File: config.mk
export PLATFORM = asap7
export DESIGN_NAME = mattrans_seq_ctrl_flat
export DESIGN_NICKNAME = d
export VERILOG_FILES = /design/src/rtl/mattrans_seq_ctrl_pkg.sv /design/src/rtl/mattrans_seq_ctrl_if.sv /design/src/rtl/mattrans_seq_ctrl_xpose.sv /design/src/rtl/mattrans_seq_ctrl.sv /design/src/flat_wrapper.sv
export SDC_FILE = /design/constraint.sdc
export NUM_CORES = 1
export LEC_CHECK = 0
export ABC_AREA = 1
export BUFFER_PORTS_ARGS = -buffer_cell BUFx2_ASAP7_75t_R
export CAP_MARGIN = 25
export CORE_ASPECT_RATIO = 0.5
export CORE_MARGIN = 1.5
export CORE_UTILIZATION = 50
export CORNER = WC
export CTS_CLUSTER_DIAMETER = 50
export CTS_CLUSTER_SIZE = 12
export DETAILED_ROUTE_END_ITERATION = 6
export PLACE_DENSITY = 0.7
export SETUP_SLACK_MARGIN = 5.0
export SYNTH_ARGS = -nofsm -noshare
export SYNTH_HDL_FRONTEND = slang
export SYNTH_SLANG_ARGS = --single-unit
File: constraint.sdc
# times in ps, capacitances in fF
create_clock -name clk -period 970 [get_ports clk]
set_input_delay 97 -clock clk [delete_from_list [all_inputs] [get_ports clk]]
set_output_delay 97 -clock clk [all_outputs]
set_load 2 [all_outputs]
File: src/rtl/mattrans_seq_ctrl_pkg.sv
// ============================================================================
// Module : mattrans_pkg
// Brief  : Shared state encoding and index helpers for the transpose sequencer.
// Rev    : 1.0  initial release
// ============================================================================
`default_nettype none

package mattrans_pkg;

  typedef enum logic [1:0] {
    LOAD  = 2'd0,
    XPOSE = 2'd1,
    DRAIN = 2'd2
  } state_t;

  // Width of an element index/count for an n-by-n matrix (never zero).
  function automatic int cnt_width(input int n);
    return (n * n > 1) ? $clog2(n * n) : 1;
  endfunction

  function automatic int flat_idx(input int r, input int c, input int n);
    return r * n + c;
  endfunction

endpackage

`default_nettype wire

File: src/rtl/mattrans_seq_ctrl_if.sv
// ============================================================================
// Module : mattrans_stream_if
// Brief  : Element-serial valid/ready stream with end-of-matrix marker.
// Rev    : 1.0  initial release
// ============================================================================
`default_nettype none

interface mattrans_stream_if #(
  parameter int DATA_WIDTH = 16
) ();

  logic                  valid;
  logic                  ready;
  logic [DATA_WIDTH-1:0] data;
  logic                  last;

  modport master (output valid, output data, output last, input ready);
  modport slave  (input valid, input data, input last, output ready);

endinterface

`default_nettype wire

File: src/rtl/mattrans_seq_ctrl_xpose.sv
// ============================================================================
// Module : mat_xpose_comb
// Brief  : Combinational N x N transpose of a flat row-major element vector.
// Rev    : 1.0  initial release
// ============================================================================
`default_nettype none

module mat_xpose_comb
  import mattrans_pkg::*;
#(
  parameter int DATA_WIDTH  = 16,
  parameter int MATRIX_SIZE = 4
) (
  input  wire logic [MATRIX_SIZE*MATRIX_SIZE*DATA_WIDTH-1:0] mat_in,
  output logic      [MATRIX_SIZE*MATRIX_SIZE*DATA_WIDTH-1:0] mat_out
);

  localparam int N = MATRIX_SIZE;

  for (genvar r = 0; r < N; r++) begin : g_row
    for (genvar c = 0; c < N; c++) begin : g_col
      assign mat_out[flat_idx(r, c, N)*DATA_WIDTH +: DATA_WIDTH] =
             mat_in [flat_idx(c, r, N)*DATA_WIDTH +: DATA_WIDTH];
    end
  end

endmodule

`default_nettype wire

File: src/rtl/mattrans_seq_ctrl.sv
// ============================================================================
// Module : mattrans_seq_ctrl
// Brief  : Load / transpose / drain sequencer around mat_xpose_comb.
//          Optional MATTRANS_SEQ_PINGPONG_EN adds a second load buffer so
//          loading overlaps draining.
// Rev    : 1.0  initial release
// ============================================================================
`default_nettype none

module mattrans_seq_ctrl
  import mattrans_pkg::*;
#(
  parameter int DATA_WIDTH  = 16,
  parameter int BIN_POS     = 8,
  parameter int MATRIX_SIZE = 4
) (
  input  wire logic         clk,
  input  wire logic         rst_n,
  mattrans_stream_if.slave  in_s,
  mattrans_stream_if.master out_s,
  output logic              busy,
  output logic              err
);

  localparam int N  = MATRIX_SIZE;
  localparam int NE = N * N;
  localparam int CW = cnt_width(N);
  localparam int VW = NE * DATA_WIDTH;
  localparam logic [CW-1:0] LAST_IDX = CW'(NE - 1);
`ifdef MATTRANS_SEQ_PINGPONG_EN
  localparam int NBUF = 2;
`else
  localparam int NBUF = 1;
`endif

  // The binary point only travels with the data; reject impossible placements.
  if (BIN_POS < 0 || BIN_POS > DATA_WIDTH || N < 2) begin : g_bad_cfg
    $error("mattrans_seq_ctrl: invalid BIN_POS or MATRIX_SIZE");
  end

  state_t          state;
  state_t          state_nxt;
  logic [CW-1:0]   wcnt;
  logic [CW-1:0]   rcnt;
  logic [VW-1:0]   ld_buf [NBUF];
  logic [VW-1:0]   obuf;
  logic [VW-1:0]   xp_in;
  logic [VW-1:0]   xp_out;
  logic            wsel;
  logic            rsel;
  logic            in_hs;
  logic            out_hs;
  logic            ld_done;
  logic            dr_done;
  logic            xp_pend;
  logic            ld_room;

  assign in_hs   = in_s.valid & in_s.ready;
  assign out_hs  = out_s.valid & out_s.ready;
  assign ld_done = in_hs & (wcnt == LAST_IDX);
  assign dr_done = out_hs & (rcnt == LAST_IDX);
  assign xp_in   = ld_buf[rsel];
  assign busy    = (state != LOAD) || (wcnt != '0);

`ifdef MATTRANS_SEQ_PINGPONG_EN
  logic [1:0] full;

  // A matrix is pending if its buffer is already full or completes this cycle.
  assign xp_pend = full[rsel] | (ld_done & (wsel == rsel));
  assign ld_room = ~full[wsel];

  always_ff @(posedge clk or negedge rst_n) begin
    if (!rst_n) begin
      wsel <= 1'b0;
      rsel <= 1'b0;
      full <= '0;
    end else begin
      if (ld_done) begin
        full[wsel] <= 1'b1;
        wsel       <= ~wsel;
      end
      if (state == XPOSE) begin
        full[rsel] <= 1'b0;
        rsel       <= ~rsel;
      end
    end
  end
`else
  assign wsel    = 1'b0;
  assign rsel    = 1'b0;
  assign xp_pend = ld_done;
  assign ld_room = 1'b1;
`endif

  mat_xpose_comb #(
    .DATA_WIDTH  (DATA_WIDTH),
    .MATRIX_SIZE (MATRIX_SIZE)
  ) u_xpose (
    .mat_in  (xp_in),
    .mat_out (xp_out)
  );

  always_ff @(posedge clk or negedge rst_n) begin
    if (!rst_n) begin
      state <= LOAD;
    end else begin
      state <= state_nxt;
    end
  end

  always_comb begin
    state_nxt    = state;
    in_s.ready   = 1'b0;
    out_s.valid  = 1'b0;
    out_s.data   = '0;
    out_s.last   = 1'b0;
    case (state)
      LOAD: begin
        in_s.ready = rst_n & ld_room;
        if (xp_pend) state_nxt = XPOSE;
      end
      XPOSE: begin
        state_nxt = DRAIN;
      end
      DRAIN: begin
`ifdef MATTRANS_SEQ_PINGPONG_EN
        in_s.ready = rst_n & ld_room;
`endif
        out_s.valid = 1'b1;
        out_s.data  = obuf[int'(rcnt)*DATA_WIDTH +: DATA_WIDTH];
        out_s.last  = (rcnt == LAST_IDX);
        if (dr_done) state_nxt = xp_pend ? XPOSE : LOAD;
      end
      default: begin
        state_nxt = LOAD;
      end
    endcase
  end

  // Sequencing follows wcnt only; in_last just feeds the framing check.
  always_ff @(posedge clk or negedge rst_n) begin
    if (!rst_n) begin
      wcnt <= '0;
      rcnt <= '0;
      err  <= 1'b0;
    end else begin
      if (in_hs) begin
        wcnt <= ld_done ? '0 : wcnt + CW'(1);
        if (in_s.last != (wcnt == LAST_IDX)) err <= 1'b1;
      end
      if (state == XPOSE) begin
        rcnt <= '0;
      end else if (out_hs) begin
        rcnt <= dr_done ? '0 : rcnt + CW'(1);
      end
    end
  end

  always_ff @(posedge clk) begin
    if (in_hs) ld_buf[wsel][int'(wcnt)*DATA_WIDTH +: DATA_WIDTH] <= in_s.data;
    if (state == XPOSE) obuf <= xp_out;
  end

endmodule

`default_nettype wire

File: src/flat_wrapper.sv
// flat-port wrapper written by rule: the top's interface ports become plain ports
module mattrans_seq_ctrl_flat import mattrans_pkg::*;
#(
  parameter int DATA_WIDTH  = 16,
  parameter int BIN_POS     = 8,
  parameter int MATRIX_SIZE = 4
)
  (clk, rst_n, busy, err, in_s_valid, in_s_data, in_s_last, in_s_ready, out_s_valid, out_s_data, out_s_last, out_s_ready);
  mattrans_stream_if #(.DATA_WIDTH(DATA_WIDTH)) in_s_i ();
  mattrans_stream_if #(.DATA_WIDTH(DATA_WIDTH)) out_s_i ();
  input  wire logic clk;
  input  wire logic rst_n;
  output logic busy;
  output logic err;
  input wire logic [$bits(in_s_i.valid)-1:0] in_s_valid;
  input wire logic [$bits(in_s_i.data)-1:0] in_s_data;
  input wire logic [$bits(in_s_i.last)-1:0] in_s_last;
  output wire logic [$bits(in_s_i.ready)-1:0] in_s_ready;
  output wire logic [$bits(out_s_i.valid)-1:0] out_s_valid;
  output wire logic [$bits(out_s_i.data)-1:0] out_s_data;
  output wire logic [$bits(out_s_i.last)-1:0] out_s_last;
  input wire logic [$bits(out_s_i.ready)-1:0] out_s_ready;
  assign in_s_i.valid = in_s_valid;
  assign in_s_i.data = in_s_data;
  assign in_s_i.last = in_s_last;
  assign in_s_ready = in_s_i.ready;
  assign out_s_valid = out_s_i.valid;
  assign out_s_data = out_s_i.data;
  assign out_s_last = out_s_i.last;
  assign out_s_i.ready = out_s_ready;
  mattrans_seq_ctrl #(.DATA_WIDTH(DATA_WIDTH), .BIN_POS(BIN_POS), .MATRIX_SIZE(MATRIX_SIZE)) u_core (.clk(clk), .rst_n(rst_n), .in_s(in_s_i), .out_s(out_s_i), .busy(busy), .err(err));
endmodule
==> results of run 1 <==
sequential cells by signal, summed over array words and instances, names as in the netlist:
name           cells
u_core.state       2
u_core.ld_buf    256
u_core.obuf      256
u_core.err         1
u_core.wcnt        4
u_core.rcnt        4
cells in the mapped netlist, types with 6 or more instances:
library cell  instances  area [µm²]
BUFx2               174        12.7
BUFx3                 8       0.700
AO21x1              328        28.7
NAND2x2               7        1.02
OA21x2               31        3.16
BUFx6f                6       0.875
AND3x1               52        4.55
NAND3x1              58        9.30
OAI22x1              13        1.90
AOI21x1              66        7.70
AOI211x1             39        6.82
OR5x1                25        2.92
DFFASRHQNx1          11        4.17
INVx1               275        12.0
NAND2x1             295        25.8
AND2x2               83        7.26
NOR2x1              302        26.4
DFFHQNx1            512         149
OAI21x1             371        43.3
final cells by class:
class,count,area [µm²]
multi-input combinational,1686,171
fill,3458,321
clock buffer,57,16.4
tap,171,4.99
sequential,523,153
clock inverter,1,0.146
inverter,278,12.4
tie,11,0.481
timing repair buffer,94,7.60
per-layer routing:
metal | share of wire | up-vias | track usage
M7 | 0 | - | 0
M6 | 0 | 0 | 0
M5 | 0.025 | 0 | 0.0216
M4 | 0.13 | 160 | 0.0383
M3 | 0.43 | 1453 | 0.195
M2 | 0.41 | 12900 | 0.285
M1 | - | 8585 | -
worst register-to-register path: stages, from the launching register on:
cell and delay [ps]:
DFFASRHQNx1 129, INVx3 99, NAND2x1 117, INVx4 111
BUFx5 196, NOR2x1 38, AO21x1 37
metrics by stage:
stage | hold WS, ps | area, µm² | worst slack, ps | power [mW] | utilization
4_1_cts | 1.84 | 366 | 116 | 1.80 | 0.533
3_5_place_dp | 75.9 | 350 | 264 | 1.35 | 0.509
5_1_grt | 0.273 | 366 | 90.6 | 1.86 | 0.533
3_3_place_gp | 75.0 | 350 | 269 | 1.34 | 0.509
6_report | 9.33 | 366 | 113 | 1.81 | 0.533
2_1_floorplan | 68.8 | 352 | 457 | 1.23 | -
power groups by stage:
stage / clock [mW] / sequential (mW) / combinational [mW]
final: 0.470 / 0.734 / 0.604
after CTS: 0.471 / 0.734 / 0.599
after global placement: 0 / 0.748 / 0.595
after global routing: 0.489 / 0.738 / 0.629
after detailed placement: 0 / 0.748 / 0.597
after floorplan: 0 / 0.733 / 0.494
logic make-up after synthesis:
family,Yosys count,synth area share
XOR/XNOR,3,0.00137
AND/OR/NAND/NOR,834,0.224
other,1,0.000125
buffers and inverters,469,0.0763
AO/OA/AOI/OAI,849,0.261
flip-flops,523,0.437
worst paths after layout:
| check | slack [ps] | depth (start not counted) | to | from |
|---|---|---|---|---|
| min reg2reg | 68 | 1 | u_core.obuf[249] | u_core.ld_buf[0][249] |
| max in group asynchronous | 915 | 3 | u_core.wcnt[1] | rst_n |
| min | 9 | 2 | u_core.ld_buf[0][3] | in_s_data[3] |
| min in group asynchronous | 18 | 3 | u_core.state[1] | rst_n |
| max | 113 | 7 | out_s_data[1] | u_core.rcnt[1] |
| max reg2reg | 226 | 6 | u_core.obuf[28] | u_core.state[0] |
==> PnR_summary.wiki, run 1 <==
{| class="wikitable"
! Metric !! Value
|-
| Result of the run || finished clean
|-
| Part of the total power dissipated in sequential elements || 0.406
|-
| Share of the clock period used by the worst path after layout || 0.884
|-
| Commonest cells after routing, fill and taps aside || DFFHQNx1, OAI21x1, AO21x1
|-
| F_max || 1.17 GHz
|-
| Average cell area after synthesis || 0.131 µm²
|-
| Sequential cell area fraction in the yosys report || 0.437
|-
| Maximum VDD drop || 2.15 mV
|-
| CTS Buf Count || 49
|-
| Setup bufs post-CTS || 0
|-
| Synthesis Warnings || 1
|-
| Synth Instances || 2679
|-
| Endpoint required time on the critical path || 873 ps
|-
| Max clock buf depth || 3
|-
| Overflow left after global routing || 0
|-
| Count of endpoints failing setup in the final report || 0
|-
| Static leakage power || 4340 nW
|-
| Final Critical Period || 857 ps
|-
| Clock Sinks || 523
|-
| Critical-path top delay cell || DFFASRHQNx1
|-
| M2 layer wirelength in the final routing || 3420 µm
|-
| Wire length of the first global-routing pass || 12000 µm
|-
| Slew at the pin closest to its max-slew limit || 304 ps
|-
| Final count of pins violating max slew || 0
|-
| Highest fanout seen on the critical path || 29
|-
| CTS tree || done
|-
| Final weighted congestion in routability-driven placement || 0.594
|-
| Cell-internal power || 1.14 mW
|-
| Number of hold-slack violations in the final timing report || 0
|-
| # Max-Cap Violations || 0
|-
| Nature of the critical path endpoint || output port
|-
| Latest clock arrival within the worst-skew pair || 145 ps
|-
| Library cells used by synthesis || 29
|-
| Power share of the clock group || 0.260
|-
| Skew final || 15.1 ps
|-
| Combined buffer and inverter count along the critical path || 3
|-
| Placed cells || 2761
|-
| Number of DRC markers after the initial detailed-route iteration || 440
|-
| Routed via count divided by cell count || 8.17
|-
| Leading cell type in the layout, fill and taps excluded || DFFHQNx1
|-
| Sw Share || 0.367
|-
| Maximum number of pins on one net before global-route repair || 75
|-
| Detail Route M4 WL || 1080 µm
|-
| Number of levels in the clock H-tree || 2
|-
| RSZ-0062 raised after global routing || no
|-
| Fraction of final layout cells sized beyond drive strength 1 || 0.110
|-
| Die Ht || 21.7 µm
|-
| Final Routed Wirelength || 8250 µm
|-
| Clock transition at the register clock pins on the worst setup and hold paths after CTS || 18 ps
|-
| Post-synthesis cell area || 351 µm²
|-
| DRC violation count after routing || 0
|-
| All-layer global routing usage || 0.110
|-
| Proportion of power drawn by combinational gates || 0.334
|-
| Final layout net count || 2664
|-
| Routed wl M3 || 3550 µm
|-
| Relative slew slack || 0.0501
|-
| Number of core rows || 68
|-
| Detail Route Antenna Nets || 0
|-
| First drt pass iteration count || 4
|-
| CP max stage delay || 162 ps
|-
| Switching component of the power || 0.663 mW
|-
| Hold bufs inserted after CTS || 2
|-
| CORE AREA || 687 µm²
|-
| Ordered list of cells on the worst path || INVx3 -> NAND2x1 -> BUFx2 -> OAI21x1 -> AOI211x1 -> OAI22x1 -> BUFx2
|-
| Total of cells resized after clock tree synthesis || 0
|-
| Die area || 880 µm²
|-
| Most used cell, CP || BUFx2
|-
| Initial cell density of the core || 0.511
|-
| Count of vias placed by the detailed router || 23100
|-
| Layout Area Growth over Synthesis || 4.33%
|-
| Type of the worst setup path || reg2out
|-
| Pwr Density || 4930 nW/µm²
|-
| Number of I/O pins || 42
|-
| Wirelength per Cell || 2.92 µm
|-
| Number of global-route vias before repair || 19600
|-
| Count of buffers inserted at the top-level ports || 41
|-
| HPWL after detailed placement || 5450 µm
|-
| Post-synthesis async set-or-reset flop share || 0.0210
|-
| CTS root buf || BUFx8
|-
| Setup TNS || 0 ps
|-
| Number of inserted diodes || 0
|-
| Sort of element at the start of the critical path || flip-flop
|-
| Top Family by Delay on Critical Path || buffers and inverters
|-
| Die Width || 40.5 µm
|-
| Count of state elements after synthesis || 523
|-
| Endpoint arrival time on the critical path || 760 ps
|-
| Main flop type after synthesis || DFFHQNx1
|-
| Non-filler cells in the finished layout || 2821
|-
| Hold Path Class || in2reg
|}
No activity file was read; power rests on OpenSTA's default activity.
==> run 2: changes to the inputs <==
--- a/config.mk
+++ b/config.mk
@@ -12,6 +12,7 @@
 export CORE_MARGIN = 1.5
 export CORE_UTILIZATION = 50
 export CORNER = WC
+export CTS_BUF_LIST = BUFx8_ASAP7_75t_R BUFx16f_ASAP7_75t_R
 export CTS_CLUSTER_DIAMETER = 50
 export CTS_CLUSTER_SIZE = 12
 export DETAILED_ROUTE_END_ITERATION = 6
@@ -20,3 +21,4 @@
 export SYNTH_ARGS = -nofsm -noshare
 export SYNTH_HDL_FRONTEND = slang
 export SYNTH_SLANG_ARGS = --single-unit
+export TNS_END_PERCENT = 5
==> PnR_summary.wiki, run 2 (synthesis gave the netlist of run 1 again) <==
{| class="wikitable"
! Metric !! Value
|-
| Type of the worst setup path || reg2out
|-
| Fraction of final layout cells sized beyond drive strength 1 || 0.108
|-
| CTS Buf Count || 49
|-
| Maximum number of pins on one net before global-route repair || 75
|-
| Clock transition at the register clock pins on the worst setup and hold paths after CTS || 18 ps
|-
| Result of the run || finished clean
|-
| Pwr Density || 4920 nW/µm²
|-
| Utilization after layout || 0.533
|-
| Setup TNS || 0 ps
|-
| Setup bufs post-CTS || 0
|-
| Number of cells traversed by the worst register-to-register path || 6
|-
| Number of global-route vias before repair || 19600
|-
| Count of vias placed by the detailed router || 23000
|-
| FF-to-FF End || u_core.obuf[28]
|-
| DRC violation count after routing || 0
|-
| Count of endpoints failing setup in the final report || 0
|-
| Max clock buf depth || 3
|-
| Endpoint arrival time on the critical path || 760 ps
|-
| Die Ht || 21.7 µm
|-
| Final Routed Wirelength || 8240 µm
|-
| Total of cells resized after clock tree synthesis || 0
|-
| Hold Path Class || in2reg
|-
| Multi-input gate area || 171 µm²
|-
| Final count of pins violating max slew || 0
|-
| Initial cell density of the core || 0.511
|-
| CTS root buf || BUFx8
|-
| Number of I/O pins || 42
|-
| Share of the clock period used by the worst path after layout || 0.883
|-
| Static leakage power || 4330 nW
|-
| Worst Hold Slack || 10.5 ps
|-
| Final weighted congestion in routability-driven placement || 0.594
|-
| Launch point of the worst hold path || in_s_data[3]
|-
| HPWL after detailed placement || 5450 µm
|-
| Commonest cells after routing, fill and taps aside || DFFHQNx1, OAI21x1, AO21x1
|-
| CORE AREA || 687 µm²
|-
| Final layout net count || 2664
|-
| Number of levels in the clock H-tree || 2
|-
| Setup slack of the most critical reg-to-reg path || 225 ps
|-
| CTS tree || done
|-
| Wire length of the first global-routing pass || 12000 µm
|-
| Routed via count divided by cell count || 8.14
|-
| Count of buffers inserted at the top-level ports || 41
|-
| Nature of the critical path endpoint || output port
|-
| # fillers || 3452
|-
| Slew at the pin closest to its max-slew limit || 304 ps
|-
| # Max-Cap Violations || 0
|-
| Maximum VDD drop || 2.17 mV
|-
| Number of core rows || 68
|-
| Top flop regs || u_core.ld_buf: 256 flops, u_core.obuf: 256 flops
|-
| First drt pass iteration count || 4
|-
| Final Critical Period || 857 ps
|-
| Cells on Worst Hold Path || 2
|-
| RSZ-0062 raised after global routing || no
|-
| Number of DRC markers after the initial detailed-route iteration || 438
|-
| Highest fanout seen on the critical path || 29
|-
| F_max || 1.17 GHz
|-
| Post-Place Setup Slack || 264 ps
|-
| Overflow left after global routing || 0
|-
| Die area || 880 µm²
|-
| Leading cell type in the layout, fill and taps excluded || DFFHQNx1
|-
| Relative slew slack || 0.0490
|-
| Wirelength per Cell || 2.92 µm
|-
| Die Width || 40.5 µm
|-
| Latest clock arrival within the worst-skew pair || 146 ps
|-
| Number of inserted diodes || 0
|-
| Layout Area Growth over Synthesis || 4.25%
|-
| Detail Route Antenna Nets || 0
|-
| Endpoint required time on the critical path || 873 ps
|-
| Overall power consumption || 1.80 mW
|-
| Worst-case setup margin in the final layout || 113 ps
|-
| Clock Sinks || 523
|-
| Number of hold-slack violations in the final timing report || 0
|-
| Min-Delay Endpoint || u_core.ld_buf[0][3]
|-
| Sort of element at the start of the critical path || flip-flop
|-
| All-layer global routing usage || 0.110
|-
| Area occupied by registers || 153 µm²
|-
| Worst reg2reg startpoint || u_core.state[0]
|-
| Skew final || 15.3 ps
|}
## run 2: cell types whose count changed in the layout (fill, tap and decap cells not counted), sizes merged
cell	before	now
BUF	151	146
INV	279	284
## run 2: through the flow
stage | cells | cell area [µm²]
2_1_floorplan | 2689 | 352
3_3_place_gp | 2761 | 350
3_5_place_dp | 2761 | 350
4_1_cts | 2821 | 366
5_1_grt | 2821 | 366
6_report | 2821 | 366
## run 2: layer usage
metal,wire [µm],track usage,vias to the layer above
M5,208,0.0216,0
M1,-,-,8585
M7,0,0,-
M4,1090,0.0388,160
M2,3410,0.284,12800
M6,0,0,0
M3,3540,0.195,1422
## run 2: worst max-delay path, cell delays in order (launching register included)
cell and delay [ps]:
DFFASRHQNx1 161, INVx3 103, NAND2x1 35, BUFx2 137, OAI21x1 44, NOR2x1 25
AOI21x1 19, NAND2x1 23, NAND2x1 15, BUFx2 34
## run 2: what timing repair did
item	CTS	global route
hold buffers	2	0
hold endpoints to repair	11	0
endpoints found under the setup margin	0	0
## run 2: power by group
part	total, mW	leakage, nW	switching [mW]	internal, mW
Clock	0.465	353	0.189	0.275
Combinational	0.603	2420	0.408	0.193
Sequential	0.734	1560	0.0656	0.667
## run 2: final cells by class
type / count / area share
Inverter: 278 / 0.0339
Clock inverter: 6 / 0.000995
Tie cell: 11 / 0.00131
Tap cell: 171 / 0.0136
Timing Repair Buffer: 94 / 0.0207
Multi-Input combinational cell: 1686 / 0.467
Sequential cell: 523 / 0.419
Clock buffer: 52 / 0.0436
## run 2: how the worst max path moves through the flow
| stage | startpoint | to | slack (ps) | cells after the start |
|---|---|---|---|---|
| 2_1_floorplan | u_core.state[1] | out_s_data[10] | 457 | 7 |
| 3_3_place_gp | u_core.wcnt[0] | u_core.ld_buf[0][239] | 269 | 6 |
| 3_5_place_dp | u_core.wcnt[0] | u_core.ld_buf[0][239] | 264 | 6 |
| 4_1_cts | u_core.rcnt[1] | out_s_data[1] | 115 | 7 |
| 5_1_grt | u_core.rcnt[1] | out_s_data[7] | 90 | 9 |
| 6_report | u_core.rcnt[1] | out_s_data[7] | 113 | 9 |
==> run 3: changes to the inputs <==
--- a/config.mk
+++ b/config.mk
@@ -8,7 +8,6 @@
 export ABC_AREA = 1
 export BUFFER_PORTS_ARGS = -buffer_cell BUFx2_ASAP7_75t_R
 export CAP_MARGIN = 25
-export CORE_ASPECT_RATIO = 0.5
 export CORE_MARGIN = 1.5
 export CORE_UTILIZATION = 50
 export CORNER = WC
==> PnR_summary.wiki, run 3 (synthesis gave the netlist of run 1 again) <==
{| class="wikitable"
! Metric !! Value
|-
| Power share of the clock group || 0.256
|-
| Number of I/O pins || 42
|-
| Count of vias placed by the detailed router || 23300
|-
| Top flop regs || u_core.ld_buf: 256 flops, u_core.obuf: 256 flops
|-
| Sw Share || 0.368
|-
| Detail Route Antenna Nets || 0
|-
| Leading cell type in the layout, fill and taps excluded || DFFHQNx1
|-
| Overflow left after global routing || 0
|-
| Routed via count divided by cell count || 8.01
|-
| Critical-path top delay cell || DFFASRHQNx1
|-
| Number of hold-slack violations in the final timing report || 0
|-
| RSZ-0062 raised after global routing || no
|-
| CTS tree || done
|-
| Maximum VDD drop || 2.10 mV
|-
| CORE AREA || 693 µm²
|-
| Nature of the critical path endpoint || output port
|-
| Result of the run || finished with violations
|-
| Die Ht || 29.5 µm
|-
| Layout Area Growth over Synthesis || 5.11%
|-
| F_max || 1.18 GHz
|-
| Final weighted congestion in routability-driven placement || 0.587
|-
| Number of DRC markers after the initial detailed-route iteration || 459
|-
| Skew final || 14.0 ps
|-
| CP max stage delay || 144 ps
|-
| Wire length of the first global-routing pass || 12500 µm
|-
| Hold Path Class || in2reg
|-
| All-layer global routing usage || 0.118
|-
| Sort of element at the start of the critical path || flip-flop
|-
| Combined buffer and inverter count along the critical path || 3
|-
| Type of the worst setup path || reg2out
|-
| Placed cells || 2843
|-
| Max clock buf depth || 3
|-
| Clock transition at the register clock pins on the worst setup and hold paths after CTS || 19 ps
|-
| Number of inserted diodes || 0
|-
| Ordered list of cells on the worst path || BUFx2 -> NOR2x1 -> BUFx5 -> AND2x2 -> AOI211x1 -> OAI22x1 -> BUFx2
|-
| CTS Buf Count || 49
|-
| Final Routed Wirelength || 8620 µm
|-
| Initial cell density of the core || 0.507
|-
| Number of levels in the clock H-tree || 2
|-
| Placed inst area || 353 µm²
|-
| CTS root buf || BUFx8
|-
| Setup bufs post-CTS || 0
|-
| Proportion of power drawn by combinational gates || 0.339
|-
| Final std cell area, no fill || 369 µm²
|-
| Multi-input gate area || 171 µm²
|-
| Top Family by Delay on Critical Path || buffers and inverters
|-
| Highest fanout seen on the critical path || 43
|-
| Share of the clock period used by the worst path after layout || 0.875
|-
| Latest clock arrival within the worst-skew pair || 143 ps
|-
| Number of core rows || 97
|-
| Count of endpoints failing setup in the final report || 0
|-
| Endpoint arrival time on the critical path || 751 ps
|-
| Die area || 870 µm²
|-
| # fillers || 3431
|-
| Switching component of the power || 0.665 mW
|-
| Static leakage power || 4350 nW
|-
| Count of buffers inserted at the top-level ports || 41
|-
| Part of the total power dissipated in sequential elements || 0.405
|-
| First drt pass iteration count || 5
|-
| DRC violation count after routing || 0
|-
| Final Critical Period || 848 ps
|-
| Area occupied by registers || 153 µm²
|-
| Number of global-route vias before repair || 20700
|-
| Endpoint required time on the critical path || 873 ps
|-
| Non-filler cells in the finished layout || 2905
|-
| Failing checks || max-slew violations
|-
| Commonest cells after routing, fill and taps aside || DFFHQNx1, OAI21x1, AO21x1
|-
| Pwr Density || 4900 nW/µm²
|-
| Relative slew slack || -0.0126
|-
| Final layout net count || 2676
|-
| # Max-Cap Violations || 0
|-
| Cell-internal power || 1.14 mW
|-
| HPWL after detailed placement || 5580 µm
|-
| Setup TNS || 0 ps
|-
| Wirelength per Cell || 2.97 µm
|-
| Maximum number of pins on one net before global-route repair || 76
|-
| Most used cell, CP || BUFx2
|-
| Clock Sinks || 523
|-
| Final count of pins violating max slew || 17
|-
| Fraction of final layout cells sized beyond drive strength 1 || 0.112
|-
| Die Width || 29.5 µm
|-
| Slew at the pin closest to its max-slew limit || 324 ps
|}
## run 3: power by group through the flow
stage | clock network [mW] | registers [mW] | logic (mW)
6_report | 0.463 | 0.732 | 0.614
5_1_grt | 0.482 | 0.736 | 0.639
4_1_cts | 0.464 | 0.732 | 0.610
3_5_place_dp | 0 | 0.746 | 0.608
3_3_place_gp | 0 | 0.745 | 0.604
2_1_floorplan | 0 | 0.733 | 0.494
## run 3: area by class of cell
cell class / count / share of cell area
multi-input combinational: 1686 / 0.463
sequential: 523 / 0.416
clock buffer: 52 / 0.0432
inverter: 278 / 0.0337
timing repair buffer: 106 / 0.0230
tap: 243 / 0.0192
tie: 11 / 0.00130
clock inverter: 6 / 0.000987
## run 3: worst reg2reg max path, delay by kind of cell, from the launching register on
| kind | cells | stage delay, ps |
|---|---|---|
| AO/OA/AOI/OAI | 1 | 28 |
| flip-flops | 1 | 141 |
| AND/OR/NAND/NOR | 5 | 537 |
## run 3: worst paths after layout
check	end	cells after the start	slack [ps]	startpoint
setup / recovery	out_s_data[6]	7	122	u_core.rcnt[1]
hold / removal	u_core.ld_buf[0][12]	2	10	in_s_data[12]
setup reg to reg	u_core.ld_buf[0][177]	6	240	u_core.state[1]
hold reg to reg	u_core.obuf[97]	1	67	u_core.ld_buf[0][145]
max in group asynchronous	u_core.rcnt[3]	3	913	rst_n
min in group asynchronous	u_core.err	3	15	rst_n
## run 3: layer usage
layer	global-route usage	wire (µm)	up-vias
M1	-	-	8609
M2	0.279	3120	13000
M3	0.239	4160	1535
M4	0.0362	1140	171
M5	0.0192	205	0
M6	0	0	0
M7	0	0	-
## run 3: what timing repair did
action	4_1_cts	5_1_grt
hold endpoints to repair	13	1
resized for setup	0	0
hold buffers	3	1
## run 3: stage by stage
| stage | worst slack, ps | hold slack (ps) | util | power [mW] |
|---|---|---|---|---|
| 2_1_floorplan | 457 | 68.8 | - | 1.23 |
| 3_3_place_gp | 265 | 75.0 | 0.509 | 1.35 |
| 3_5_place_dp | 254 | 76.2 | 0.509 | 1.35 |
| 4_1_cts | 126 | 0.383 | 0.533 | 1.81 |
| 5_1_grt | 97.7 | 1.56 | 0.533 | 1.86 |
| 6_report | 122 | 10.2 | 0.533 | 1.81 |
